===== src/rtl/router_output_ctrl_if.sv =====
// Arbitrator-side and link-side signals of one router output port.
// The controller takes the slave view.
interface router_output_ctrl_if #(
  parameter int DATA_W = 64
);
  logic              polarity;
  logic              arb_en_even;
  logic              arb_en_odd;
  logic              out_empty_even;
  logic              out_empty_odd;
  logic              wr_en_even;
  logic [DATA_W-1:0] wr_data_even;
  logic              wr_en_odd;
  logic [DATA_W-1:0] wr_data_odd;
  logic              ri;
  logic              so;
  logic [DATA_W-1:0] data_o;

  modport master (
    output wr_en_even, wr_data_even,
    output wr_en_odd, wr_data_odd,
    output ri,
    input  polarity, arb_en_even, arb_en_odd,
    input  out_empty_even, out_empty_odd,
    input  so, data_o
  );

  modport slave (
    input  wr_en_even, wr_data_even,
    input  wr_en_odd, wr_data_odd,
    input  ri,
    output polarity, arb_en_even, arb_en_odd,
    output out_empty_even, out_empty_odd,
    output so, data_o
  );
endinterface


===== src/rtl/router_output_ctrl.sv =====
// Output-port controller: one VC arbitrates into its buffer while
// the other VC drains onto the link; phases swap every run cycle.
module router_output_ctrl #(
  parameter int DATA_W = 64,
  parameter int VC_BIT = 63,
  parameter int CNT_W  = 16
) (
  input  logic             clk,
  input  logic             reset,
  input  logic             run,
  router_output_ctrl_if.slave bus,
  output logic [CNT_W-1:0] tx_count,
  output logic             err
);
  typedef enum logic {
    PH_EVEN = 1'b0,
    PH_ODD  = 1'b1
  } phase_e;

  phase_e            pol_q, pol_d;
  logic              full_even_q, full_even_d;
  logic              full_odd_q, full_odd_d;
  logic [DATA_W-1:0] buf_even_q, buf_even_d;
  logic [DATA_W-1:0] buf_odd_q, buf_odd_d;
  logic              so_q, so_d;
  logic [DATA_W-1:0] data_q, data_d;
  logic [CNT_W-1:0]  cnt_q, cnt_d;
  logic              err_q, err_d;

  logic int_even, int_odd;
  logic wr_ok_even, wr_ok_odd;
  logic send_even, send_odd;

  always_comb begin
    pol_d       = pol_q;
    full_even_d = full_even_q;
    full_odd_d  = full_odd_q;
    buf_even_d  = buf_even_q;
    buf_odd_d   = buf_odd_q;
    data_d      = data_q;
    cnt_d       = cnt_q;
    err_d       = err_q;

    int_even = run & (pol_q == PH_EVEN);
    int_odd  = run & (pol_q == PH_ODD);

    wr_ok_even = bus.wr_en_even & int_even & ~full_even_q
               & ~bus.wr_data_even[VC_BIT];
    wr_ok_odd  = bus.wr_en_odd & int_odd & ~full_odd_q
               & bus.wr_data_odd[VC_BIT];

    // the link VC is whichever one is not arbitrating
    send_even = int_odd & full_even_q & bus.ri;
    send_odd  = int_even & full_odd_q & bus.ri;
    so_d      = send_even | send_odd;

    if (run) pol_d = phase_e'(~pol_q);

    if ((bus.wr_en_even & ~wr_ok_even) |
        (bus.wr_en_odd & ~wr_ok_odd))
      err_d = 1'b1;

    if (wr_ok_even) begin
      full_even_d = 1'b1;
      buf_even_d  = bus.wr_data_even;
    end
    if (wr_ok_odd) begin
      full_odd_d = 1'b1;
      buf_odd_d  = bus.wr_data_odd;
    end

    unique case (1'b1)
      send_even: begin
        data_d      = buf_even_q;
        full_even_d = 1'b0;
      end
      send_odd: begin
        data_d     = buf_odd_q;
        full_odd_d = 1'b0;
      end
      default: data_d = data_q;
    endcase

    if (so_d && cnt_q != {CNT_W{1'b1}})
      cnt_d = cnt_q + CNT_W'(1);
  end

  always_ff @(posedge clk or negedge reset) begin
    if (!reset) begin
      pol_q       <= PH_EVEN;
      full_even_q <= 1'b0;
      full_odd_q  <= 1'b0;
      buf_even_q  <= '0;
      buf_odd_q   <= '0;
      so_q        <= 1'b0;
      data_q      <= '0;
      cnt_q       <= '0;
      err_q       <= 1'b0;
    end else begin
      pol_q       <= pol_d;
      full_even_q <= full_even_d;
      full_odd_q  <= full_odd_d;
      buf_even_q  <= buf_even_d;
      buf_odd_q   <= buf_odd_d;
      so_q        <= so_d;
      data_q      <= data_d;
      cnt_q       <= cnt_d;
      err_q       <= err_d;
    end
  end

  assign bus.polarity       = (pol_q == PH_ODD);
  assign bus.arb_en_even    = run & (pol_q == PH_EVEN);
  assign bus.arb_en_odd     = run & (pol_q == PH_ODD);
  assign bus.out_empty_even = ~full_even_q;
  assign bus.out_empty_odd  = ~full_odd_q;
  assign bus.so             = so_q;
  assign bus.data_o         = data_q;
  assign tx_count           = cnt_q;
  assign err                = err_q;
endmodule


===== src/flat_wrapper.sv =====
// flat-port wrapper written by rule: the top's interface ports become plain ports
module router_output_ctrl_flat 
#(
  parameter int DATA_W = 64,
  parameter int VC_BIT = 63,
  parameter int CNT_W  = 16
)
  (clk, reset, run, tx_count, err, bus_wr_en_even, bus_wr_data_even, bus_wr_en_odd, bus_wr_data_odd, bus_ri, bus_polarity, bus_arb_en_even, bus_arb_en_odd, bus_out_empty_even, bus_out_empty_odd, bus_so, bus_data_o);
  router_output_ctrl_if #(.DATA_W(DATA_W)) bus_i ();
  input  logic clk;
  input  logic reset;
  input  logic run;
  output logic [CNT_W-1:0] tx_count;
  output logic err;
  input wire logic [$bits(bus_i.wr_en_even)-1:0] bus_wr_en_even;
  input wire logic [$bits(bus_i.wr_data_even)-1:0] bus_wr_data_even;
  input wire logic [$bits(bus_i.wr_en_odd)-1:0] bus_wr_en_odd;
  input wire logic [$bits(bus_i.wr_data_odd)-1:0] bus_wr_data_odd;
  input wire logic [$bits(bus_i.ri)-1:0] bus_ri;
  output wire logic [$bits(bus_i.polarity)-1:0] bus_polarity;
  output wire logic [$bits(bus_i.arb_en_even)-1:0] bus_arb_en_even;
  output wire logic [$bits(bus_i.arb_en_odd)-1:0] bus_arb_en_odd;
  output wire logic [$bits(bus_i.out_empty_even)-1:0] bus_out_empty_even;
  output wire logic [$bits(bus_i.out_empty_odd)-1:0] bus_out_empty_odd;
  output wire logic [$bits(bus_i.so)-1:0] bus_so;
  output wire logic [$bits(bus_i.data_o)-1:0] bus_data_o;
  assign bus_i.wr_en_even = bus_wr_en_even;
  assign bus_i.wr_data_even = bus_wr_data_even;
  assign bus_i.wr_en_odd = bus_wr_en_odd;
  assign bus_i.wr_data_odd = bus_wr_data_odd;
  assign bus_i.ri = bus_ri;
  assign bus_polarity = bus_i.polarity;
  assign bus_arb_en_even = bus_i.arb_en_even;
  assign bus_arb_en_odd = bus_i.arb_en_odd;
  assign bus_out_empty_even = bus_i.out_empty_even;
  assign bus_out_empty_odd = bus_i.out_empty_odd;
  assign bus_so = bus_i.so;
  assign bus_data_o = bus_i.data_o;
  router_output_ctrl #(.DATA_W(DATA_W), .VC_BIT(VC_BIT), .CNT_W(CNT_W)) u_core (.clk(clk), .reset(reset), .run(run), .bus(bus_i), .tx_count(tx_count), .err(err));
endmodule

===== config.mk =====
export PLATFORM = ihp-sg13g2
export DESIGN_NAME = router_output_ctrl_flat
export DESIGN_NICKNAME = d
export VERILOG_FILES = /design/src/rtl/router_output_ctrl_if.sv /design/src/rtl/router_output_ctrl.sv /design/src/flat_wrapper.sv
export SDC_FILE = /design/constraint.sdc
export NUM_CORES = 1
export LEC_CHECK = 0
export BUFFER_PORTS_ARGS = -buffer_cell sg13g2_buf_2
export CELL_PAD_IN_SITES_DETAIL_PLACEMENT = 0
export CELL_PAD_IN_SITES_GLOBAL_PLACEMENT = 2
export CORE_ASPECT_RATIO = 0.5
export CORE_MARGIN = 30
export CORE_UTILIZATION = 43
export DETAILED_ROUTE_END_ITERATION = 6
export GPL_TIMING_DRIVEN = 0
export PLACE_DENSITY_LB_ADDON = 0.3
export RECOVER_POWER = 100
export SYNTH_ARGS = -nofsm -noshare
export SYNTH_HDL_FRONTEND = slang
export SYNTH_SLANG_ARGS = --single-unit

===== constraint.sdc =====
create_clock -name clk -period 2.8 [get_ports clk]
set_input_delay 0.14 -clock clk [delete_from_list [all_inputs] [get_ports clk]]
set_output_delay 0.14 -clock clk [all_outputs]
set_load 0.02 [all_outputs]

==> metrics.md, run 1 <==
| Metric | Value |
|---|---|
| Outcome | `finished clean` |
| Drt wl/cell | `~40 µm` |
| # fillers | `between 2000 and 2500` |
| IO Port Bufs | `220` |
| Remaining DRCs | `0` |
| Main synth FF type | `dfrbpq_1` |
| Clk buf depth | `3` |
| Final setup viols | `0` |
| Max_cap viols | `0` |
| Slew HR | `approximately four fifths` |
| Multi-input logic area | `5400 µm²` |
| Number of global-route vias before repair | `just over 6000` |
| Inserted Diodes | `0` |
| Final Hold Fails | `0` |
| Clock Skews | `~0.005 ns` |
| Post-DP HPWL | `just under 30000 µm` |
| CTS root buf | `buf_16` |
| Max-fanout violation count | `0` |
| Postcts setup bufs | `0` |
| Buf/Inv on CP | `7` |
| Total gr overflow | `0` |
| Hold EP | `u_core.bus.polarity` |
| CTS-repair resized insts | `0` |
| Total number of vias | `between 5000 and 6000` |
| Synth-to-layout area growth | `19.3%` |
| Slowest CP cell | `buf_1` |
| Final period util | `between 70% and 80%` |
| Final Hold Slack | `0.0683 ns` |
| WL Metal2 | `between 20000 and 25000 µm` |
| Crit path max-delay family | `buffers and inverters` |
| Core area | `about 38000 µm²` |
| Total power | `11.3 mW` |
| Net Switching | `between 2 and 2.5 mW` |
| Initial antenna violation count | `0` |
| Clock transition at the registers of the reported paths | `approximately 0.03 ns` |
| Tap cells | `0` |
| Sequential cell area | `roughly 10000 µm²` |
| Sw Share | `20.4%` |
| IO Count | `~220` |
| Die Span Y | `between 150 and 200 µm` |
| CP Class | `flip-flop to flip-flop` |
| Share of cells above drive strength 1 | `between 10% and 20%` |
| Post-synth design cell area | `between 15000 and 20000 µm²` |
| Max VDD drop | `~5.7 mV` |
| Maximum clock frequency | `between 400 and 500 MHz` |
| CP endpoint kind | `flip-flop` |
| Metal3 Wirelength | `14300 µm` |
| Drt first-iter violations | `between 200 and 250` |
| WL Metal4 | `between 50 and 60 µm` |
| Worst hold path depth | `2` |
| R2R setup slack | `0.72 ns` |
| H-tree depth | `2` |
| WL final | `between 30000 and 40000 µm` |
| Slew Limit Fails | `0` |
| DRT antenna net count | `0` |
| GP Congestion | `between 0.5 and 0.6` |
| Critical path launch point type | `flip-flop` |
| CP cell instances | `buf_1, mux2_2, buf_1, and2_1, buf_1, buf_1, buf_1, buf_1, buf_1, mux2_1` |
| Hold crit path type | `primary input to flip-flop` |
| Clock period minus worst slack | `around 2.1 ns` |
| Unrepaired setup endpoints after global routing | `false` |
| Syn Inst Count | `slightly below 600` |
| CTS tree | `done` |
| Post-synthesis sequential area ratio | `approximately 62%` |
| Synth warnings | `1` |
| Register bit total from synthesis | `roughly 210` |
| Synth cell types | `30` |
| Initial Util | `44.2%` |
| FF-to-FF End | `u_core.bus.data_o[13]` |
| Flop pwr share | `between 50% and 60%` |
| TritonCTS Buffers | `32` |
| Worst r2r src | `u_core.bus.polarity` |
| Die width | `339 µm` |
| Req. time, crit path | `2.93 ns` |
| Largest net degree at the start of global routing | `9` |
| CTS sink cnt | `213` |
| Largest stage delay on the critical path | `0.28 ns` |
| Data arrival, critical path | `between 2 and 2.5 ns` |
| Min-delay src | `run` |
| Internal power | `between 9 and 10 mW` |
| Row Count | `36` |
| Net Count, Synth | `around 720` |
| Overall Global Routing Usage | `6.78%` |
| Drt pass-1 iters | `4` |
| Pwr/cell area | `around 570 nW/µm²` |
| Worst-Skew Late Latency | `0.25 ns` |
| Clock power share | `between 20% and 30%` |
| Largest fanout on the critical path | `8` |
| Hold Buf Count CTS | `0` |
| First-pass GRT wire length | `51200 µm` |
| Synth Area per Inst | `roughly 29 µm²` |
| FF-to-FF path depth | `10` |
| Fin util | `52.7%` |
| Die footprint | `~68000 µm²` |
| Slew @ Worst Pin | `approximately 0.45 ns` |
| Number of vias per cell | `around 6.0` |
| P_leak | `1270 nW` |
| Critical Path Source | `u_core.bus.polarity` |
| CP most frequent cell | `buf_1` |
| Comb power frac | `19.7%` |
| Post-layout net count | `1041` |
## power groups by stage
stage / clock (mW) / sequential, mW / combinational, mW
2_1_floorplan: 0 / 6.64 / 1.43
3_3_place_gp: 0 / 6.50 / 2.44
3_5_place_dp: 0 / 6.51 / 2.52
4_1_cts: 2.67 / 6.48 / 2.53
5_1_grt: 2.78 / 6.57 / 2.45
6_report: 2.63 / 6.45 / 2.23
## worst reg2reg max path, stage delays in order, from the launching register on
cell and delay (ns):
dfrbpq_1 0.17, buf_1 0.12, mux2_2 0.16, buf_1 0.15, and2_1 0.12, buf_1 0.11, buf_1 0.15, buf_1 0.27
buf_1 0.20, buf_1 0.28, mux2_1 0.22
## stage by stage
| step | area, µm² | std cells | TNS, ns | setup WS [ns] |
|---|---|---|---|---|
| floorplan | 16800 | 587 | 0 | 1.60 |
| global placement | 18800 | 807 | -28.67 | -0.202 |
| detailed placement | 19200 | 873 | 0 | 0.688 |
| CTS | 20800 | 907 | 0 | 0.671 |
| global route | 20000 | 907 | 0 | 0.525 |
| finish | 20000 | 907 | 0 | 0.721 |
## cell usage in the layout (no fill, tap or decap)
| cell type | instances |
|---|---|
| mux2_1 | 257 |
| dfrbpq_1 | 213 |
| buf_1 | 182 |
| buf_2 | 135 |
| buf_16 | 33 |
| nand3_1 | 11 |
| a21oi_1 | 11 |
| inv_1 | 8 |
| nor2_1 | 7 |
| and2_1 | 6 |
| o21ai_1 | 6 |
| and3_1 | 5 |
| nand2b_1 | 4 |
| nand4_1 | 4 |
| nor2b_1 | 3 |
| buf_8 | 3 |
| nand2_1 | 3 |
| nor3_1 | 3 |
| xor2_1 | 3 |
| buf_4 | 2 |
| and4_1 | 2 |
| xnor2_1 | 2 |
| mux2_2 | 1 |
| nor4_1 | 1 |
| or2_1 | 1 |
| nand3b_1 | 1 |
## registers in the layout, summed over array words and instances, names as in the netlist
register             count
u_core.buf_even_q       64
u_core.buf_odd_q        64
u_core.bus.data_o       64
u_core.bus.polarity      1
u_core.bus.so            1
u_core.err               1
u_core.full_even_q       1
u_core.full_odd_q        1
u_core.tx_count         16
## cell families after synthesis
kind of cell           count (synthesis)  synth area share (%)
AO/OA/AOI/OAI                         17                 0.919
XOR/XNOR                               5                 0.433
buffers and inverters                 43                  5.46
flip-flops                           213                  62.2
multiplexers                         258                  27.9
AND/OR/NAND/NOR                       51                  3.06
## synth_stat cells, types with 2 or more instances
library cell | instances | area share, %
buf_2 | 5 | 0.27
and3_1 | 5 | 0.38
xnor2_1 | 2 | 0.17
and2_1 | 5 | 0.27
a21oi_1 | 11 | 0.59
buf_8 | 10 | 1.4
nand4_1 | 4 | 0.26
dfrbpq_1 | 213 | 62
inv_1 | 8 | 0.26
nor2b_1 | 2 | 0.11
mux2_1 | 257 | 28
buf_4 | 9 | 0.78
nand2b_1 | 4 | 0.22
nand3_1 | 11 | 0.59
xor2_1 | 3 | 0.26
buf_16 | 10 | 2.7
nand2_1 | 3 | 0.13
o21ai_1 | 6 | 0.32
nor2_1 | 6 | 0.26
and4_1 | 2 | 0.17
nor3_1 | 2 | 0.11
## cell type report
| type | count | area share [%] |
|---|---|---|
| clock buffer | 34 | 7.60 |
| sequential | 213 | 52.1 |
| multi-input combinational | 331 | 27.0 |
| timing repair buffer | 286 | 11.6 |
| inverter | 8 | 0.218 |
| buffer | 35 | 1.51 |
## how the worst max path moves through the flow
stage	end	cells after the start
3_3_place_gp	u_core.tx_count[14]	1
6_report	u_core.bus.data_o[13]	10
4_1_cts	u_core.buf_odd_q[33]	9
3_5_place_dp	u_core.buf_odd_q[33]	9
2_1_floorplan	u_core.bus.data_o[0]	8
5_1_grt	u_core.bus.data_o[34]	10
## layer usage
layer | vias to the layer above | GRT usage [%] | part of all wire [%]
Metal5 | - | 0 | 0
Metal4 | 0 | 0 | 0.16
Metal3 | 14 | 10.0 | 40
Metal2 | 2555 | 18.1 | 60
Metal1 | 2912 | - | -
Power figures use the tool's default switching activity.
==> run 2, diff against run 1 <==
--- a/config.mk
+++ b/config.mk
@@ -10,7 +10,7 @@
 export CELL_PAD_IN_SITES_GLOBAL_PLACEMENT = 2
 export CORE_ASPECT_RATIO = 0.5
 export CORE_MARGIN = 30
-export CORE_UTILIZATION = 43
+export CORE_UTILIZATION = 36
 export DETAILED_ROUTE_END_ITERATION = 6
 export GPL_TIMING_DRIVEN = 0
 export PLACE_DENSITY_LB_ADDON = 0.3
==> constraint.sdc (replaced) <==
create_clock -name clk -period 1.8 [get_ports clk]
set_input_delay 0.09 -clock clk [delete_from_list [all_inputs] [get_ports clk]]
set_output_delay 0.09 -clock clk [all_outputs]
set_load 0.02 [all_outputs]
==> metrics.md, run 2 (synthesis gave the netlist of run 1 again) <==
| Metric | Value |
|---|---|
| Slew Limit Fails | `0` |
| P_leak | `approximately 1700 nW` |
| Remaining DRCs | `0` |
| Share of cells above drive strength 1 | `around a fifth` |
| Drt first-iter violations | `228` |
| Die footprint | `around 78000 µm²` |
| FF-to-FF path depth | `10` |
| Critical path launch point type | `flip-flop` |
| Post-layout net count | `1083` |
| Clock transition at the registers of the reported paths | `0.03 ns` |
| Max-fanout violation count | `0` |
| Req. time, crit path | `1.93 ns` |
| Inserted Diodes | `0` |
| Worst r2r src | `u_core.bus.polarity` |
| Overall Global Routing Usage | `under 10%` |
| GP Congestion | `between 0.4 and 0.5` |
| FF-to-FF End | `u_core.bus.data_o[35]` |
| First-pass GRT wire length | `between 50000 and 60000 µm` |
| Outcome | `finished clean` |
| IO Count | `221` |
| Slew @ Worst Pin | `approximately 0.57 ns` |
| Clk buf depth | `3` |
| WL Metal2 | `approximately 25000 µm` |
| Tap cells | `0` |
| Cells after DPL | `roughly 870` |
| CTS sink cnt | `between 200 and 250` |
| Worst-Skew Late Latency | `0.25 ns` |
| Max_cap viols | `0` |
| H-tree depth | `2` |
| Post-DP HPWL | `roughly 30000 µm` |
| Fin util | `a little under half` |
| Finished Cell Area | `about 21000 µm²` |
| R2R setup slack | `about 0.13 ns` |
| Max VDD drop | `approximately 9.1 mV` |
| CP Class | `flip-flop to flip-flop` |
| WL Metal4 | `262 µm` |
| Clock period minus worst slack | `around 1.7 ns` |
| Die width | `365 µm` |
| CP endpoint kind | `flip-flop` |
| Postcts setup bufs | `0` |
| Commonest cells after routing, fill and taps aside | `mux2_1 (257), dfrbpq_1 (213), buf_1 (162)` |
| Synth-to-layout area growth | `26.2%` |
| Total gr overflow | `0` |
| Final Hold Fails | `0` |
| Largest fanout on the critical path | `8` |
| Maximum clock frequency | `approximately 600 MHz` |
| Final Hold Slack | `0.0342 ns` |
| # fillers | `between 2000 and 3000` |
| Worst hold path depth | `2` |
| Final period util | `between 90% and 100%` |
| Core area | `between 40000 and 50000 µm²` |
| CTS tree | `done` |
| Initial antenna violation count | `0` |
| CTS root buf | `buf_16` |
| Drt pass-1 iters | `4` |
| Total power | `between 15 and 20 mW` |
| Area after DPL | `19200 µm²` |
| Final setup viols | `0` |
| Slew HR | `around 77%` |
| Hold EP | `u_core.buf_odd_q[46]` |
| Data arrival, critical path | `1.79 ns` |
| Clock Skews | `0.00748 ns` |
| Post-route non-filler standard cell count | `roughly 950` |
| Largest net degree at the start of global routing | `9` |
| Number of vias per cell | `between 5 and 6` |
| Most common cell after layout, fill and taps aside | `mux2_1` |
| Die Span Y | `approximately 210 µm` |
| TritonCTS Buffers | `32` |
| Final Worst Setup Slack | `between 0.1 and 0.15 ns` |
| Pwr/cell area | `~840 nW/µm²` |
| Dpl ws | `-0.286 ns` |
| Row Count | `40` |
| Metal3 Wirelength | `roughly 13000 µm` |
| Unrepaired setup endpoints after global routing | `false` |
| Setup TNS | `0 ns` |
| Initial Util | `between 30% and 40%` |
| Drt wl/cell | `between 40 and 50 µm` |
| Total number of vias | `between 5000 and 6000` |
| IO Port Bufs | `220` |
| WL final | `38000 µm` |
| Min-delay src | `bus_wr_data_odd[46]` |
| Hold crit path type | `primary input to flip-flop` |
| DRT antenna net count | `0` |
| Number of global-route vias before repair | `around 6300` |
[run 2: changes by cell type in the layout (fill, tap and decap cells not counted), moves of 4 or more]
cell / change
dlygate4sd3_1: +42
buf_8: +6
buf_2: +4
buf_16: +9
buf_1: -20
[run 2: metal layers]
metal | global-route usage [%] | part of all wire, % | vias up
Metal5 | 0 | 0 | -
Metal1 | - | - | 2990
Metal4 | 0 | 0.69 | 0
Metal2 | 17.6 | 65 | 2649
Metal3 | 7.94 | 34 | 29
[run 2: critical path: stages (launching register included)]
cell      delay, ns
dfrbpq_1       0.18
buf_8          0.09
mux2_2         0.15
buf_8          0.08
and2_1         0.10
buf_8          0.08
buf_1          0.12
buf_2          0.25
buf_16         0.14
buf_2          0.16
mux2_1         0.19
[run 2: how the worst max path moves through the flow]
| stage | slack (ns) | start | to |
|---|---|---|---|
| 4_1_cts | 0.06 | u_core.full_odd_q | u_core.bus.data_o[31] |
| 3_3_place_gp | -1.19 | reset | u_core.tx_count[9] |
| 5_1_grt | 0.01 | u_core.full_odd_q | u_core.bus.data_o[29] |
| 2_1_floorplan | 0.60 | u_core.bus.polarity | u_core.bus.data_o[0] |
| 3_5_place_dp | -0.29 | u_core.bus.polarity | u_core.buf_odd_q[28] |
| 6_report | 0.13 | u_core.bus.polarity | u_core.bus.data_o[35] |
[run 2: timing repair]
action | in CTS | in global routing
gates resized for setup | 4 | 4
hold endpoints to repair | 20 | 22
hold buffers | 20 | 22
endpoints found under the setup margin | 73 | 10
cloned | 0 | 0
[run 2: area by class of cell]
| class | count | area [µm²] | share of cell area (%) |
|---|---|---|---|
| clock buffers | 34 | 1520 | 7.18 |
| flip-flops and latches | 213 | 10400 | 49.3 |
| multi-input cells | 331 | 5410 | 25.5 |
| repair buffers | 328 | 3020 | 14.3 |
| plain buffers | 35 | 746 | 3.52 |
| inverters | 8 | 43.5 | 0.206 |
[run 2: where the power goes]
part | internal, mW | total [mW] | switching, mW
Clock | 2.71 | 4.08 | 1.38
Combinational | 2.15 | 3.72 | 1.57
Sequential | 9.34 | 10.0 | 0.698
Total | 14.2 | 17.8 | 3.65
==> run 3, diff against run 2 <==
--- a/config.mk
+++ b/config.mk
@@ -5,12 +5,13 @@
 export SDC_FILE = /design/constraint.sdc
 export NUM_CORES = 1
 export LEC_CHECK = 0
+export ABC_AREA = 1
 export BUFFER_PORTS_ARGS = -buffer_cell sg13g2_buf_2
 export CELL_PAD_IN_SITES_DETAIL_PLACEMENT = 0
 export CELL_PAD_IN_SITES_GLOBAL_PLACEMENT = 2
 export CORE_ASPECT_RATIO = 0.5
 export CORE_MARGIN = 30
-export CORE_UTILIZATION = 36
+export CORE_UTILIZATION = 34
 export DETAILED_ROUTE_END_ITERATION = 6
 export GPL_TIMING_DRIVEN = 0
 export PLACE_DENSITY_LB_ADDON = 0.3
==> metrics.md, run 3 <==
| Metric | Value |
|---|---|
| Outcome | `finished clean` |
| Most frequent cell after synthesis | `dfrbpq_1` |
| CTS sink cnt | `213` |
| Main synth FF type | `dfrbpq_1` |
| CP Class | `flip-flop to flip-flop` |
| Clock Skews | `slightly below 0.007 ns` |
| Hold crit path type | `primary input to flip-flop` |
| Final Hold Fails | `0` |
| Dpl ws | `-0.418 ns` |
| Flop pwr share | `a little under 60%` |
| Share of cells above drive strength 1 | `between 10% and 20%` |
| Largest family of logic cells by synthesized area | `multiplexers` |
| Clock period minus worst slack | `around 1.7 ns` |
| Synth-to-layout area growth | `26.7%` |
| TritonCTS Buffers | `32` |
| Synth warnings | `1` |
| Inserted Diodes | `0` |
| Post-synthesis sequential area ratio | `64.5%` |
| CP endpoint kind | `flip-flop` |
| Die Span Y | `214 µm` |
| Drt pass-1 iters | `4` |
| Synth cell types | `22` |
| Worst-Skew Late Latency | `approximately 0.25 ns` |
| Largest stage delay on the critical path | `0.21 ns` |
| CTS tree | `done` |
| Drt first-iter violations | `between 200 and 250` |
| Tap cells | `0` |
| Clock power share | `about a quarter` |
| Sw Share | `about 22%` |
| Initial Util | `a little over a third` |
| Remaining DRCs | `0` |
| GP Congestion | `0.474` |
| Syn Inst Count | `~750` |
| # fillers | `between 2000 and 3000` |
| Post-synth top area share | `approximately 64%` |
| Synth top area cells | `dfrbpq_1 (64%), mux2_1 (14%), a22oi_1 (4.3%)` |
| Comb power frac | `about a fifth` |
| Number of global-route vias before repair | `about 7300` |
| Post-synth design cell area | `about 16000 µm²` |
| Register bit total from synthesis | `between 200 and 250` |
| Post-layout net count | `around 1200` |
| Top cells by count, synth | `dfrbpq_1 (213), mux2_1 (126), nand2_1 (82), inv_1 (80), a21oi_1 (68)` |
| Post-synthesis xor/xnor area fraction | `less than 1%` |
| Post-DP HPWL | `~33000 µm` |
| Slowest CP cell | `dfrbpq_2` |
| Largest net degree at the start of global routing | `9` |
| Final period util | `94.3%` |
| H-tree depth | `2` |
| Max_cap viols | `0` |
| DRT antenna net count | `0` |
| Slew Limit Fails | `0` |
| Overall Global Routing Usage | `under 10%` |
| CTS root buf | `buf_16` |
| First-pass GRT wire length | `59300 µm` |
| CP cell instances | `nand2_2, nor3_2, nand4_1, buf_4, nor3_2, nand4_1, buf_4, nor3_2, nand3_1, buf_4, buf_8, buf_4, nand3_1, nand2_1` |
| Req. time, crit path | `~1.9 ns` |
| Maximum clock frequency | `about 590 MHz` |
| Total gr overflow | `0` |
| WL final | `between 40000 and 50000 µm` |
| Fin util | `a little over two fifths` |
| Setup TNS | `0 ns` |
| Max-fanout violation count | `0` |
| IO Count | `around 220` |
| Final Hold Slack | `~0.038 ns` |
| Final Worst Setup Slack | `a little over 0.1 ns` |
| Mux cell area share after synthesis | `between 10% and 20%` |
| Net Switching | `3.85 mW` |
| Compound-Gate Fraction of Synth Area | `8.44%` |
| Row Count | `40` |
| Number of vias per cell | `5.99` |
| Commonest cells after routing, fill and taps aside | `buf_1 (211), dfrbpq_1 (210), buf_2 (145)` |
| Data arrival, critical path | `1.82 ns` |
| Most common cell after layout, fill and taps aside | `buf_1` |
| Max VDD drop | `approximately 10 mV` |
| Critical path launch point type | `flip-flop` |
| Clk buf depth | `3` |
| Largest fanout on the critical path | `8` |
| Simple-gate share of the synthesized area | `about 6.9%` |
| Slew HR | `between 80% and 90%` |
| Die footprint | `a little under 80000 µm²` |
| IO Port Bufs | `220` |
| Synth Area per Inst | `approximately 22 µm²` |
| Clock transition at the registers of the reported paths | `approximately 0.030 ns` |
| Slew @ Worst Pin | `between 0.2 and 0.3 ns` |
| CP most frequent cell | `buf_4` |
| Drt wl/cell | `37.5 µm` |
| Final setup viols | `0` |
| Die width | `about 370 µm` |
| Core area | `between 40000 and 50000 µm²` |
| Internal power | `around 14 mW` |
| Pwr/cell area | `around 850 nW/µm²` |
| Net Count, Synth | `between 800 and 900` |
| Area leader, netlist | `dfrbpq_1` |
| P_leak | `about 1800 nW` |
| Total number of vias | `around 6700` |
| Initial antenna violation count | `0` |
==> run 3: kinds of logic (layout without fill, tap and decap cells) <==
logic type / after synthesis / in the layout
and+or+nand+nor: 137 / 137
xor gates and xnor gates: 9 / 9
buffers and inverters: 129 / 491
muxes: 126 / 126
AOI/OAI and AO/OA: 138 / 138
DFF: 213 / 213
==> run 3: worst max-delay path, delay by kind of cell (launching register included) <==
family / cells / cell delay (ns)
AND/OR/NAND/NOR: 9 / 0.86
flip-flops: 1 / 0.21
buffers and inverters: 5 / 0.50
==> run 3: layout make-up <==
type	instances	area (µm²)	area share, %
Timing Repair Buffer	328	2780	13.6
Clock buffer	34	1520	7.42
Multi-Input combinational cell	410	4910	24.0
Inverter	81	446	2.18
Buffer	48	396	1.93
Sequential cell	213	10400	50.9
==> run 3: final timing paths <==
| path | from | end | slack (ns) | cells past startpoint |
|---|---|---|---|---|
| setup / recovery | u_core.tx_count[1] | u_core.tx_count[5] | 0.10 | 14 |
| hold / removal | bus_wr_data_odd[14] | u_core.buf_odd_q[14] | 0.04 | 2 |
| hold reg to reg | u_core.buf_even_q[63] | u_core.buf_even_q[63] | 0.29 | 1 |
| max in group asynchronous | reset | u_core.buf_even_q[4] | 0.52 | 6 |
| min in group asynchronous | reset | u_core.tx_count[8] | 0.50 | 3 |
| setup reg to reg | u_core.tx_count[1] | u_core.tx_count[5] | 0.10 | 14 |
==> run 3: power by group through the flow <==
stage / sequential (mW) / combinational [mW] / clock, mW
floorplan: 10.4 / 1.59 / 0
global placement: 10.1 / 3.31 / 0
detailed placement: 10.1 / 3.45 / 0
CTS: 10.1 / 3.49 / 4.16
global route: 10.2 / 3.62 / 4.31
finish: 10.1 / 3.27 / 4.10
==> run 3: routing by layer <==
metal / global-route usage [%] / vias to the layer above / wire length, µm
Metal2: 19.1 / 3115 / 26600
Metal5: 0 / - / 0
Metal1: - / 3476 / -
Metal3: 8.71 / 84 / 14800
Metal4: 0 / 0 / 415
==> run 3: metrics by stage <==
step / std cells / area, µm² / total power [mW]
after floorplan: 752 / 16200 / 12.0
after global placement: 972 / 18200 / 13.5
after CTS: 1103 / 20500 / 17.7
after detailed placement: 1056 / 18800 / 13.6
after global routing: 1114 / 20500 / 18.2
final: 1114 / 20500 / 17.4
==> run 3: what timing repair did <==
item / CTS / global route
endpoints found under the hold margin: 8 / 4
pin swaps: 4 / 7
hold buffers: 8 / 4
resized for setup: 7 / 13
setup buffers: 5 / 7
setup endpoints to repair: 64 / 89
